### src/rtl/ro_sense_pkg.sv
// Shared definitions for the ring-oscillator sense counter.
// Holds the FSM state type, default parameter values and the synchronizer depth.
// Optional feature macro: RO_SENSE_AVG_EN (four back-to-back gate windows, averaged).
package ro_sense_pkg;

  typedef enum logic [2:0] {
    IDLE,
    SETTLE,
    GATE,
    DRAIN,
    DONE
  } ro_state_t;

  localparam int unsigned GATE_CYCLES_DEF   = 1024;
  localparam int unsigned SETTLE_CYCLES_DEF = 8;
  localparam int unsigned CNT_W_DEF         = 16;
  localparam int unsigned SYNC_DEPTH        = 2;

`ifdef RO_SENSE_AVG_EN
  localparam int unsigned AVG_PASSES = 4;
`else
  localparam int unsigned AVG_PASSES = 1;
`endif

endpackage

### src/rtl/ro_sync_edge.sv
// Synchronizer plus rising-edge detector for the asynchronous RO output.
// Ports:
//   i_Clk   system clock, rising edge
//   i_Rst   asynchronous active-high reset
//   i_Async RO output, asynchronous to i_Clk
//   o_Edge  one-cycle strobe on a synchronized 0->1 transition
module ro_sync_edge
  import ro_sense_pkg::*;
(
  input  logic i_Clk,
  input  logic i_Rst,
  input  logic i_Async,
  output logic o_Edge
);

  logic [SYNC_DEPTH-1:0] sync_q;
  logic                  prev_q;

  always_ff @(posedge i_Clk or posedge i_Rst) begin
    if (i_Rst) begin
      sync_q <= '0;
      prev_q <= 1'b0;
    end else begin
      sync_q <= {sync_q[SYNC_DEPTH-2:0], i_Async};
      prev_q <= sync_q[SYNC_DEPTH-1];
    end
  end

  assign o_Edge = sync_q[SYNC_DEPTH-1] & ~prev_q;

endmodule

### src/rtl/ro_sense_counter.sv
// Ring-oscillator measurement front-end: enables one RO cell, counts its
// synchronized rising edges over a fixed gate window and reports the result
// with a one-cycle valid pulse.
// Ports:
//   i_Clk, i_Rst   clock and asynchronous active-high reset
//   i_Start        measurement request, level-sampled in IDLE only
//   i_Sel          RO select, captured on an accepted start
//   i_RO_Out       RO output (asynchronous)
//   o_Enable       RO enable (registered)
//   o_Sel          RO select (registered)
//   o_Busy         high in every state except IDLE
//   o_Valid        one-cycle pulse, o_Count/o_Overflow valid
//   o_Count        saturating edge count of the last window
//   o_Overflow     last window saturated the counter
// Optional feature macro: RO_SENSE_AVG_EN (gate repeated 4x, o_Count = sum>>2).
module ro_sense_counter
  import ro_sense_pkg::*;
#(
  parameter int unsigned GATE_CYCLES   = GATE_CYCLES_DEF,
  parameter int unsigned SETTLE_CYCLES = SETTLE_CYCLES_DEF,
  parameter int unsigned CNT_W         = CNT_W_DEF
) (
  input  logic             i_Clk,
  input  logic             i_Rst,
  input  logic             i_Start,
  input  logic             i_Sel,
  input  logic             i_RO_Out,
  output logic             o_Enable,
  output logic             o_Sel,
  output logic             o_Busy,
  output logic             o_Valid,
  output logic [CNT_W-1:0] o_Count,
  output logic             o_Overflow
);

  // Phase counter must cover SETTLE, GATE and the 2-cycle DRAIN.
  localparam int unsigned PH_MAX0 = (GATE_CYCLES > SETTLE_CYCLES) ? GATE_CYCLES : SETTLE_CYCLES;
  localparam int unsigned PH_MAX  = (PH_MAX0 > 2) ? PH_MAX0 : 2;
  localparam int unsigned PH_W    = $clog2(PH_MAX);

  localparam logic [CNT_W-1:0] CNT_MAX = '1;

  ro_state_t        state, state_nxt;
  logic [PH_W-1:0]  phase;
  logic [CNT_W-1:0] cnt, cnt_nxt;
  logic             ovf, ovf_nxt;
  logic             ro_edge;
  logic             settle_end, gate_end, drain_end, last_pass;

  ro_sync_edge u_sync (
    .i_Clk   (i_Clk),
    .i_Rst   (i_Rst),
    .i_Async (i_RO_Out),
    .o_Edge  (ro_edge)
  );

  assign settle_end = (phase == PH_W'(SETTLE_CYCLES - 1));
  assign gate_end   = (phase == PH_W'(GATE_CYCLES - 1));
  assign drain_end  = (phase == PH_W'(1));

`ifdef RO_SENSE_AVG_EN
  logic [1:0]       pass;
  logic [CNT_W+1:0] sum;
  assign last_pass = (pass == 2'(AVG_PASSES - 1));
`else
  assign last_pass = 1'b1;
`endif

  // Saturating increment; an edge seen while already saturated flags overflow.
  always_comb begin
    cnt_nxt = cnt;
    ovf_nxt = ovf;
    if (ro_edge) begin
      if (cnt == CNT_MAX) ovf_nxt = 1'b1;
      else                cnt_nxt = cnt + CNT_W'(1);
    end
  end

  always_ff @(posedge i_Clk or posedge i_Rst) begin
    if (i_Rst) state <= IDLE;
    else       state <= state_nxt;
  end

  always_comb begin
    state_nxt = state;
    case (state)
      IDLE:    if (i_Start) state_nxt = SETTLE;
      SETTLE:  if (settle_end) state_nxt = GATE;
      GATE:    if (gate_end && last_pass) state_nxt = DRAIN;
      DRAIN:   if (drain_end) state_nxt = DONE;
      DONE:    state_nxt = IDLE;
      default: state_nxt = IDLE;
    endcase
  end

  always_ff @(posedge i_Clk or posedge i_Rst) begin
    if (i_Rst) begin
      o_Enable   <= 1'b0;
      o_Sel      <= 1'b0;
      o_Count    <= '0;
      o_Overflow <= 1'b0;
      phase      <= '0;
      cnt        <= '0;
      ovf        <= 1'b0;
`ifdef RO_SENSE_AVG_EN
      pass       <= '0;
      sum        <= '0;
`endif
    end else begin
      case (state)
        IDLE: begin
          if (i_Start) begin
            o_Sel    <= i_Sel;
            o_Enable <= 1'b1;
            phase    <= '0;
            cnt      <= '0;
            ovf      <= 1'b0;
`ifdef RO_SENSE_AVG_EN
            pass     <= '0;
            sum      <= '0;
`endif
          end
        end
        SETTLE: phase <= settle_end ? '0 : phase + PH_W'(1);
        GATE: begin
          phase <= gate_end ? '0 : phase + PH_W'(1);
          ovf   <= ovf_nxt;
`ifdef RO_SENSE_AVG_EN
          // Each pass saturates on its own; the pass result (including this
          // cycle's edge) folds into the sum and the counter restarts.
          if (gate_end) begin
            sum  <= sum + {2'b00, cnt_nxt};
            cnt  <= '0;
            pass <= pass + 2'd1;
          end else begin
            cnt  <= cnt_nxt;
          end
`else
          cnt <= cnt_nxt;
`endif
          if (gate_end && last_pass) o_Enable <= 1'b0;
        end
        DRAIN: begin
          phase <= phase + PH_W'(1);
          if (drain_end) begin
`ifdef RO_SENSE_AVG_EN
            o_Count <= sum[CNT_W+1:2];
`else
            o_Count <= cnt;
`endif
            o_Overflow <= ovf;
          end
        end
        DONE:    phase <= '0;
        default: phase <= '0;
      endcase
    end
  end

  assign o_Busy  = (state != IDLE);
  assign o_Valid = (state == DONE);

endmodule

### config.mk
export PLATFORM = asap7
export DESIGN_NAME = ro_sense_counter
export DESIGN_NICKNAME = d
export VERILOG_FILES = /design/src/rtl/ro_sense_pkg.sv /design/src/rtl/ro_sync_edge.sv /design/src/rtl/ro_sense_counter.sv
export SDC_FILE = /design/constraint.sdc
export NUM_CORES = 1
export LEC_CHECK = 0
export BUFFER_PORTS_ARGS = -buffer_cell BUFx2_ASAP7_75t_R
export CORE_ASPECT_RATIO = 0.75
export CORE_MARGIN = 1
export CORE_UTILIZATION = 64
export CORNER = TC
export CTS_CLUSTER_SIZE = 40
export DETAILED_ROUTE_END_ITERATION = 8
export GPL_ROUTABILITY_DRIVEN = 0
export HOLD_SLACK_MARGIN = 6.0
export PLACE_DENSITY_LB_ADDON = 0.2
export SLEW_MARGIN = 25
export SYNTH_ARGS = -nofsm -noshare
export SYNTH_HDL_FRONTEND = slang
export SYNTH_SLANG_ARGS = --single-unit
### constraint.sdc
# times in ps, capacitances in fF
create_clock -name i_Clk -period 490 [get_ports i_Clk]
set_input_delay 98 -clock i_Clk [delete_from_list [all_inputs] [get_ports i_Clk]]
set_output_delay 98 -clock i_Clk [all_outputs]
set_load 10 [all_outputs]
---- After elaboration in Yosys (flattened, before gate mapping) ----
Cells that the tools add are included.
storage, ports and cells
  bits in registers ....................... 52
  bits of input ports ..................... 5
  output and inout port bits .............. 21
  logic and storage cells ................. 58
cells by class
  add/subtract/negate cells ............... 2
  equal/unequal tests ..................... 15
  muxes and demuxes ....................... 20
  bitwise gates (word level) .............. 2
  reductions and logical operators ........ 9
operators by type and width
  operator                 count
  $mux W16                 3
  $pmux W10 S4             1
  $pmux W16 S2             1
  $mux W10                 3
  $add A16 B1 Y16 const B  1
  $eq A16 B16 Y1 const B   1
  $ne A2 B2 Y1 const B     7
  $mux W3                  4
  $pmux W3 S4              1
  $reduce_and A4 Y1        3
  $add A10 B1 Y10 const B  1
  $eq A10 B1 Y1 const B    1
  $eq A10 B10 Y1 const B   1
  $eq A10 B3 Y1 const B    1
  $eq A3 B2 Y1 const B     2
  $mux W1                  5
  $pmux W1 S2              2
  $reduce_and A2 Y1        2
  $eq A3 B1 Y1 const B     1
  $eq A3 B3 Y1 const B     1
  $logic_not A3 Y1         1
  $reduce_and A3 Y1        1
  $reduce_bool A3 Y1       1
  $reduce_bool A2 Y1       1
  other kinds (2)          2

---- Longest topological paths before layout ----
Gate-level depths: netlist of run 1.
  word-level depth ........................ 4
  depth in mapped cells ................... 7

---- By module ----
Synthesis of run 1 repeated with hierarchy kept, for this count alone.
second synthesis, totals
  cells, all modules ...................... 282
  area total of the unflattened synthesis .. 40.110 sq um
by module, submodules not included
  module            times used  cells an instance  area each (sq um)
  ro_sense_counter  1           274                38.608
  ro_sync_edge      1           8                  1.502

---- Worst setup path before layout of run 1 ----
Ideal clock, no wire load.
  path type ............................... input to register
  start point ............................. in i_Start
  end point ............................... reg cnt[12]
  library setup time ...................... 26.9 ps
  arrival ................................. 278.0 ps
  required time ........................... 463.1 ps
  slack ................................... 185.2 ps
  cell stages on the path ................. 6
  path buffers ............................ 1
  cell sequence ........................... AND4x1 -> NOR2x1 -> AO221x1 -> BUFx6f -> OR5x1 -> OAI21x1
on the way
  word-level cells in the longest chain between the ends .. 2
ends and longest elaborated chain
  item                                RTL line                 RTL
  start, declared                     ro_sense_counter.sv:25   input logic i_Start,
  $ne A2 B2 Y1 (no source line)       -
  $reduce_and A4 Y1 (no source line)  -
  end signal, assigned                ro_sense_counter.sv:139  cnt <= cnt_nxt;
  end, declared                       ro_sense_counter.sv:45   logic [CNT_W-1:0] cnt, cnt_nxt;
Every way passes these cells.
A chain may end at the register's enable or synchronous reset.

---- Worst setup path in the final report of run 1 ----
  start point ............................. reg state[2]
  end point ............................... out o_Busy
on the way
  word-level cells in the longest chain between the ends .. 1
ends and longest elaborated chain
  item                    RTL line                 RTL
  start, declared         ro_sense_counter.sv:43   ro_state_t state, state_nxt;
  start signal, assigned  ro_sense_counter.sv:81   else state <= state_nxt;
  $reduce_bool A3 Y1      ro_sense_counter.sv:160  assign o_Busy = (state != IDLE);
  end, declared           ro_sense_counter.sv:30   output logic o_Busy,
Every way passes these cells.

==> results.cfg, run 1 <==
[sta]
finalSetupTns_ps = 0
relSlewSlack_pct = 51.6
rsz0062_at_grt = false
holdWs_ps = 28.4
final_hold_viol_count = 0
tightest_slew_ps = 155
fin_crit_sh_pct = 75.2
finalMaxSlewViolations = 0
finalSetupViolCount = 0
period_minus_slack_ps = 368
skew_ps = 6.93
clock.fmax_mhz = 2710

[clocking]
root_buffer = BUFx2
cts_tree = built
cts_hold_buf = 0
worstSkewPairLatency_ps = 61
cts_setup_buffers = 0
h-tree-depth = 2
clockBufferDepth = 2
path_clk_slew_ps = 51
numCtsBuffers = 5
numClockSinks = 52
cts.repair.resized = 0

[worst_hold_path]
whs_endpoint = u_sync.sync_q[0]
hold_path_depth = 1
hold_path_class = in -> reg
worstHoldStart = i_RO_Out

[floorplanning]
core-area_um2 = 61.2
die_height_um = 8.85
fp.dieW_um = 11.1
ios = 26
initial_utilization_pct = 65.3
die-area_um2 = 98.4
rows = 25

[routing]
route.vias.total = 2748
drt_pass1_iterations = 4
wl_m2_um = 271
wire_per_inst_um = 1.72
drc = 0
vias_per_cell = 6.84
postRouteAntennaNets = 0
wl_m3_um = 299
drtIter0Drc = 100
totalWireLength_um = 692
wl_m4_um = 108

[setup_path]
cp_data_required_time_ps = 392
endpoint_kind = output pin
max_stage_delay_ps = 105
r2r-end = cnt[12]
worstPathMaxFanout = 11
crit-reg2reg-launch = state[2]
critical_path_arrival_ps = 270
crit_path_top_delay_cell = DFFASRHQNx1
critPathKind = reg -> out
rr_worst_depth = 5
start_kind = register
crit_chain = AND3x1 -> INVx1 -> BUFx2
r2r_slack_ps = 122

[finish]
num_antenna_cells = 0
finalNonFillerCells = 402
syn_to_final_growth_pct = 14.7
drive_gt1_share_pct = 22.7
final.fill_count = 306
layout.nets = 356

[placed_design]
dp_cells = 392
portBuffers = 25
hpwl_um = 510

[power]
leakagePower_nw = 37.3
p_total_uw = 146
peakVddDrop_mv = 1.40
powerDensity_mw_per_mm2 = 3170

[synth]
synth-xor-area-share_pct = 1.24
synth.top_cell.area_share_pct = 49.3
synth_area_leader_cell = DFFASRHQNx1
synth_cells = 277
synth_flop_cell = DFFASRHQNx1
yosysSeqAreaShare_pct = 49.3
synthMostInstantiatedCell = DFFASRHQNx1
ys_async_sr_fraction_pct = 100
synth_area_leaders = DFFASRHQNx1 49%, AO21x1 5.5%, OA21x2 4.9%
synth_comb_area_leader = simple AND/OR/NAND/NOR gates
netlist_area_um2 = 40.0
synth-compound-area-share_pct = 19.4
ys_warn_count = 1
syn_area_per_cell_um2 = 0.144
ys_ff_latch = 52
synth-simple-area-share_pct = 21.9
ys_types = 33
synth_common_cells = 52 x DFFASRHQNx1, 42 x INVx1, 25 x AO21x1
synth_fa_ha_area_share_pct = 0

[run]
maxCapViolations = 0

[status]
outcome = complete, no violations

[grt]
grtUsageTotal_pct = 8.89
grt_pass1_vias = 2341
overflow = 0
grt_pass1_wl_mm = 1.12
grt_max_degree = 53
==> layout by cell type (no fill, tap or decap), types with 7 or more instances in the layout <==
master and count:
OR4x1 10, TIEHIx1 52, AND3x1 17, OA21x2 19
BUFx2 30, OR3x1 9, INVx1 41, NAND2x1 9
AO21x1 25, NOR2x1 16, AOI21x1 10, OR2x2 7
DFFASRHQNx1 52, OAI21x1 9
==> registers in the layout, summed over array words and instances (netlist names) <==
signal	cells
state	3
ovf	1
u_sync.sync_q	2
o_Sel	1
cnt	16
o_Enable	1
u_sync.prev_q	1
o_Count	16
phase	10
o_Overflow	1
==> worst max-delay path by stage <==
stage | from | to | slack [ps]
after floorplan | i_Start | cnt[12] | 185
after global placement | state[2] | cnt[12] | 138
after detailed placement | state[2] | cnt[12] | 135
after CTS | state[2] | o_Busy | 124
after global routing | state[2] | cnt[12] | 111
final | state[2] | o_Busy | 122
==> where the power goes <==
group          switching [mW]  leakage, nW  internal [mW]  total [mW]
sequential           0.000174         8.30         0.0786      0.0788
combinational         0.00596         28.2        0.00178     0.00778
clock                  0.0442        0.739         0.0148      0.0589
==> stage by stage <==
| step | cell area (um2) | worst slack (ps) | util [%] |
|---|---|---|---|
| finish | 45.9 | 122 | 74.9 |
| global route | 45.9 | 111 | 74.9 |
| CTS | 45.3 | 124 | 74.0 |
| detailed placement | 44.4 | 135 | 72.5 |
| global placement | 44.4 | 138 | 72.5 |
| floorplan | 42.2 | 185 | - |
==> kinds of logic after synthesis <==
| group | Yosys count |
|---|---|
| DFF | 52 |
| AOI/OAI and AO/OA | 74 |
| xor gates and xnor gates | 3 |
| other | 1 |
| buffers and inverters | 56 |
| and+or+nand+nor | 91 |
==> layer usage <==
metal	part of all wire, %	GRT usage (%)
M4	16	3.13
M6	0	0
M3	43	15.2
M2	39	23.8
M7	0	0
M5	1.7	1.79
==> area by class of cell <==
cell class	instances	area [um2]	area share, %
Timing Repair Buffer	30	2.67	5.82
Clock buffer	5	0.365	0.795
Multi-Input combinational cell	168	17.0	37.1
Tie cell	52	2.27	4.96
Clock inverter	3	0.525	1.14
Tap cell	50	1.46	3.18
Sequential cell	52	19.7	43.0
Inverter	42	1.85	4.04
==> critical path: cells and delay by family (launching register included) <==
kind,cells,cell delay (ps)
DFF,1,105
buffers and inverters,2,56
and+or+nand+nor,1,47
Power figures use the tool's default switching activity.
==> run 2, diff against run 1 <==
--- a/config.mk
+++ b/config.mk
@@ -8,7 +8,7 @@
 export BUFFER_PORTS_ARGS = -buffer_cell BUFx2_ASAP7_75t_R
 export CORE_ASPECT_RATIO = 0.75
 export CORE_MARGIN = 1
-export CORE_UTILIZATION = 64
+export CORE_UTILIZATION = 54
 export CORNER = TC
 export CTS_CLUSTER_SIZE = 40
 export DETAILED_ROUTE_END_ITERATION = 8
==> constraint.sdc (replaced) <==
# times in ps, capacitances in fF
create_clock -name i_Clk -period 310 [get_ports i_Clk]
set_input_delay 62 -clock i_Clk [delete_from_list [all_inputs] [get_ports i_Clk]]
set_output_delay 62 -clock i_Clk [all_outputs]
set_load 10 [all_outputs]
==> results.cfg, run 2 (synthesized netlist as in run 1, its figures left out) <==
[status]
outcome = complete, no violations

[setup_path]
crit_path_top_delay_cell = DFFASRHQNx1
crit_chain = NAND2x1 -> OR4x1 -> AO221x1 -> BUFx6f -> AND5x1 -> AO21x1
cp_data_required_time_ps = 356
endpoint_kind = register
crit_end = cnt[7]
crit-reg2reg-launch = state[0]
r2r_slack_ps = 6
start_kind = register
crit_start = state[0]
max_stage_delay_ps = 85
rr_worst_depth = 6
worstPathMaxFanout = 8
critPathKind = reg -> reg
critical_path_arrival_ps = 350
r2r-end = cnt[7]

[sta]
tightest_slew_ps = 167
finalSetupViolCount = 0
relSlewSlack_pct = 47.8
fin_crit_sh_pct = 98.0
finalMaxSlewViolations = 0
rsz0062_at_grt = false
finalSetupTns_ps = 0
fin_ws_ps = 6.05
clock.fmax_mhz = 3290
holdWs_ps = 11.2
final_hold_viol_count = 0
skew_ps = 7.02
period_minus_slack_ps = 304

[floorplanning]
die_height_um = 9.45
die-area_um2 = 113
rows = 27
ios = 26
initial_utilization_pct = 55.5
core-area_um2 = 72.0
fp.dieW_um = 11.9

[routing]
drc = 0
postRouteAntennaNets = 0
wl_m3_um = 320
vias_per_cell = 6.63
wl_m4_um = 99
drt_pass1_iterations = 4
drtIter0Drc = 72
route.vias.total = 2846
totalWireLength_um = 725
wl_m2_um = 292
wire_per_inst_um = 1.69

[worst_hold_path]
hold_path_class = in -> reg
hold_path_depth = 2

[power]
powerDensity_mw_per_mm2 = 4750
leakagePower_nw = 41.7
p_total_uw = 226
peakVddDrop_mv = 2.16

[placed_design]
pre_cts_ws_ps = 14.4
hpwl_um = 541
portBuffers = 25
dp_cells = 419
dpl_cell_area_um2 = 46.6

[clocking]
cts_tree = built
h-tree-depth = 2
numCtsBuffers = 5
path_clk_slew_ps = 49
root_buffer = BUFx2
numClockSinks = 52
worstSkewPairLatency_ps = 60
clockBufferDepth = 2

[finish]
regArea_um2 = 19.7
multi_input_area_um2 = 17.1
final.fill_count = 380
reg.largest.list = cnt x16, o_Count x16, phase x10
final_cell_area_um2 = 47.5
num_antenna_cells = 0
drive_gt1_share_pct = 27.7
syn_to_final_growth_pct = 18.7
layout.nets = 379
utilization_pct = 65.9
finalNonFillerCells = 429
final_cell_mix = 52 x DFFASRHQNx1, 52 x TIEHIx1, 41 x INVx1, 29 x BUFx2, 28 x BUFx3

[grt]
grt_max_degree = 53
grt_pass1_vias = 2466
grt_pass1_wl_mm = 1.20
overflow = 0
grtUsageTotal_pct = 8.38

[run]
maxCapViolations = 0
==> run 2: changes by cell type in the layout (fill, tap and decap cells not counted), sizes merged <==
cell,delta
CKINVDC,-1
BUF,+23
INV,+1
==> run 2: layout make-up <==
cell class	instances	area share (%)
inverter	42	3.90
clock inverter	3	0.584
tie	52	4.79
timing repair buffer	53	9.15
clock buffer	5	0.768
multi-input combinational	168	36.0
tap	54	3.32
sequential	52	41.5
==> run 2: worst min-delay path by stage <==
stage	start	endpoint	slack [ps]
3_5_place_dp	u_sync.sync_q[0]	u_sync.sync_q[1]	48
2_1_floorplan	u_sync.sync_q[0]	u_sync.sync_q[1]	47
6_report	i_RO_Out	u_sync.sync_q[0]	11
5_1_grt	i_RO_Out	u_sync.sync_q[0]	6
4_1_cts	i_RO_Out	u_sync.sync_q[0]	10
3_3_place_gp	u_sync.sync_q[0]	u_sync.sync_q[1]	49
==> run 2: layer usage <==
metal,share of wire [%],up-vias,GRT usage (%)
M4,14,21,2.69
M6,0,0,0
M5,1.7,0,1.66
M3,44,207,14.5
M7,0,-,0
M1,-,1080,-
M2,40,1538,22.6
==> run 2: repair_timing <==
item / in CTS / in global routing
hold endpoints to repair: 1 / 0
gates resized for setup: 0 / 3
setup buffers: 1 / 0
hold buffers: 1 / 0
setup endpoints to repair: 1 / 10
==> run 2: report_power, final <==
| group | total (mW) | internal, mW | switching, mW |
|---|---|---|---|
| Combinational | 0.0105 | 0.00124 | 0.00922 |
| Clock | 0.0904 | 0.0221 | 0.0683 |
| Sequential | 0.125 | 0.124 | 0.000290 |
==> run 2: critical path, delay by kind of cell (launching register included) <==
family          cells  cell delay [ps]
simple gates        3              101
flops               1               85
compound gates      2               71
buf+inv             1               32
==> run 3, diff against run 2 <==
--- a/config.mk
+++ b/config.mk
@@ -5,6 +5,7 @@
 export SDC_FILE = /design/constraint.sdc
 export NUM_CORES = 1
 export LEC_CHECK = 0
+export ABC_AREA = 1
 export BUFFER_PORTS_ARGS = -buffer_cell BUFx2_ASAP7_75t_R
 export CORE_ASPECT_RATIO = 0.75
 export CORE_MARGIN = 1
==> results.cfg, run 3 <==
[sta]
fin_crit_sh_pct = 96.0
relSlewSlack_pct = 65.4
finalSetupTns_ps = 0
finalSetupViolCount = 0
skew_ps = 7.43
tightest_slew_ps = 111
period_minus_slack_ps = 298
rsz0062_at_grt = false
finalMaxSlewViolations = 0
final_hold_viol_count = 0
clock.fmax_mhz = 3360

[power]
p_seq_share_pct = 53.6
p_int_uw = 165
p_total_uw = 239
leakagePower_nw = 44.5
clkPwrFrac_pct = 41.9
swShare_pct = 30.9
power.net_switching_uw = 73.8
powerDensity_mw_per_mm2 = 4710
power_frac_comb_pct = 4.5
peakVddDrop_mv = 2.26

[floorplanning]
rows = 28
die_height_um = 9.70
initial_utilization_pct = 55.3
die-area_um2 = 119
fp.dieW_um = 12.3
core-area_um2 = 77.2
ios = 26

[routing]
route.vias.total = 2826
postRouteAntennaNets = 0
drt_pass1_iterations = 3
vias_per_cell = 6.14
drtIter0Drc = 110
wire_per_inst_um = 1.49
totalWireLength_um = 685
drc = 0

[finish]
reg.largest.list = cnt x16, o_Count x16, phase x10
final_cell_mix = 52 x DFFASRHQNx1, 52 x TIEHIx1, 47 x INVx1, 45 x NOR2x1, 40 x AO21x1
layout.nets = 408
num_antenna_cells = 0
drive_gt1_share_pct = 25.5
final.fill_count = 425
syn_to_final_growth_pct = 18.9
utilization_pct = 65.7

[synth]
ys_ff_latch = 52
netlist_area_um2 = 42.7
synth_area_leader_cell = DFFASRHQNx1
synth_flop_cell = DFFASRHQNx1
synth.top_cell.area_share_pct = 46.2
ys_types = 34
ys_warn_count = 1
synth_area_leaders = DFFASRHQNx1 46%, NOR2x1 9.4%, AO21x1 8.2%
synth_common_cells = 52 x DFFASRHQNx1, 49 x INVx1, 46 x NOR2x1
syn_area_per_cell_um2 = 0.140
ys_async_sr_fraction_pct = 100
yosysSeqAreaShare_pct = 46.2
synthMostInstantiatedCell = DFFASRHQNx1
synth_cells = 305

[setup_path]
worstPathMaxFanout = 3
critical_path_arrival_ps = 236
rr_worst_depth = 9
r2r_slack_ps = 22
start_kind = register
endpoint_kind = output pin
critPathKind = reg -> out
crit-reg2reg-launch = cnt[4]
cp_data_required_time_ps = 248
r2r-end = cnt[6]

[clocking]
path_clk_slew_ps = 47
numCtsBuffers = 5
numClockSinks = 52
h-tree-depth = 2
cts_tree = built
clockBufferDepth = 2
worstSkewPairLatency_ps = 59
root_buffer = BUFx2

[grt]
overflow = 0
grt_pass1_wl_mm = 1.18
grt_max_degree = 31
grt_pass1_vias = 2572
grtUsageTotal_pct = 7.39

[worst_hold_path]
whs_endpoint = u_sync.sync_q[0]
hold_path_depth = 2
worstHoldStart = i_RO_Out
hold_path_class = in -> reg

[run]
maxCapViolations = 0

[status]
outcome = complete, no violations

[placed_design]
hpwl_um = 539
portBuffers = 25
[run 3: area by class of cell]
class                   count  area (um2)  area share, %
clock buffers               7       0.642           1.27
flip-flops and latches     52        19.7           38.9
inverters                  51        2.42           4.77
repair buffers             47        3.94           7.76
tie cells                  52        2.27           4.49
clock inverters             1       0.321          0.633
well taps                  56        1.63           3.22
multi-input cells         194        19.8           39.0
[run 3: layer usage]
layer  global-route usage (%)  vias to the layer above  wire length, um
M5                       1.24                        0               10
M1                          -                     1110                -
M2                       19.8                     1553              292
M3                       13.2                      145              311
M6                          0                        0                0
M7                          0                        -                0
M4                       2.29                       18               71
[run 3: cell families after synthesis]
| kind of cell | Yosys count | synth area share, % |
|---|---|---|
| flip-flops | 52 | 46.2 |
| other | 1 | 0.103 |
| XOR/XNOR | 4 | 1.50 |
| AO/OA/AOI/OAI | 79 | 18.9 |
| AND/OR/NAND/NOR | 111 | 25.6 |
| buffers and inverters | 58 | 7.62 |
[run 3: worst max-delay path by stage]
stage / startpoint / endpoint / slack, ps / depth (start not counted)
2_1_floorplan: cnt[0] / cnt[3] / 17 / 9
3_3_place_gp: state[2] / state[1] / 22 / 8
3_5_place_dp: cnt[4] / cnt[4] / 18 / 8
4_1_cts: state[2] / o_Busy / 4 / 4
5_1_grt: state[2] / o_Valid / 3 / 4
6_report: state[2] / o_Valid / 12 / 4
[run 3: repair_timing]
item,in CTS,in global routing
resized for setup,1,4
endpoints found under the setup margin,1,7
endpoints found under the hold margin,1,0
setup buffers,2,1
pin swaps,0,1
hold buffers,1,0
[run 3: worst max-delay path, stage by stage (launching register included)]
cell	delay, ps
DFFASRHQNx1	79
BUFx3	29
INVx1	11
AND3x1	27
BUFx3	31
[run 3: power groups by stage]
stage	Clock [mW]	Combinational [mW]	Sequential (mW)
3_5_place_dp	0	0.0104	0.133
6_report	0.100	0.0107	0.128
4_1_cts	0.101	0.0106	0.128
2_1_floorplan	0	0.00795	0.133
3_3_place_gp	0	0.0104	0.133
5_1_grt	0.107	0.0117	0.128
[run 3: per-stage QoR]
stage	hold WS (ps)	instances	instance area (um2)	setup slack, ps
detailed placement	47.8	448	49.2	18.1
global route	8.44	460	50.7	3.09
CTS	10.9	459	50.5	4.03
global placement	47.0	448	49.2	21.7
floorplan	46.6	356	44.9	17.4
finish	12.4	460	50.7	12.3
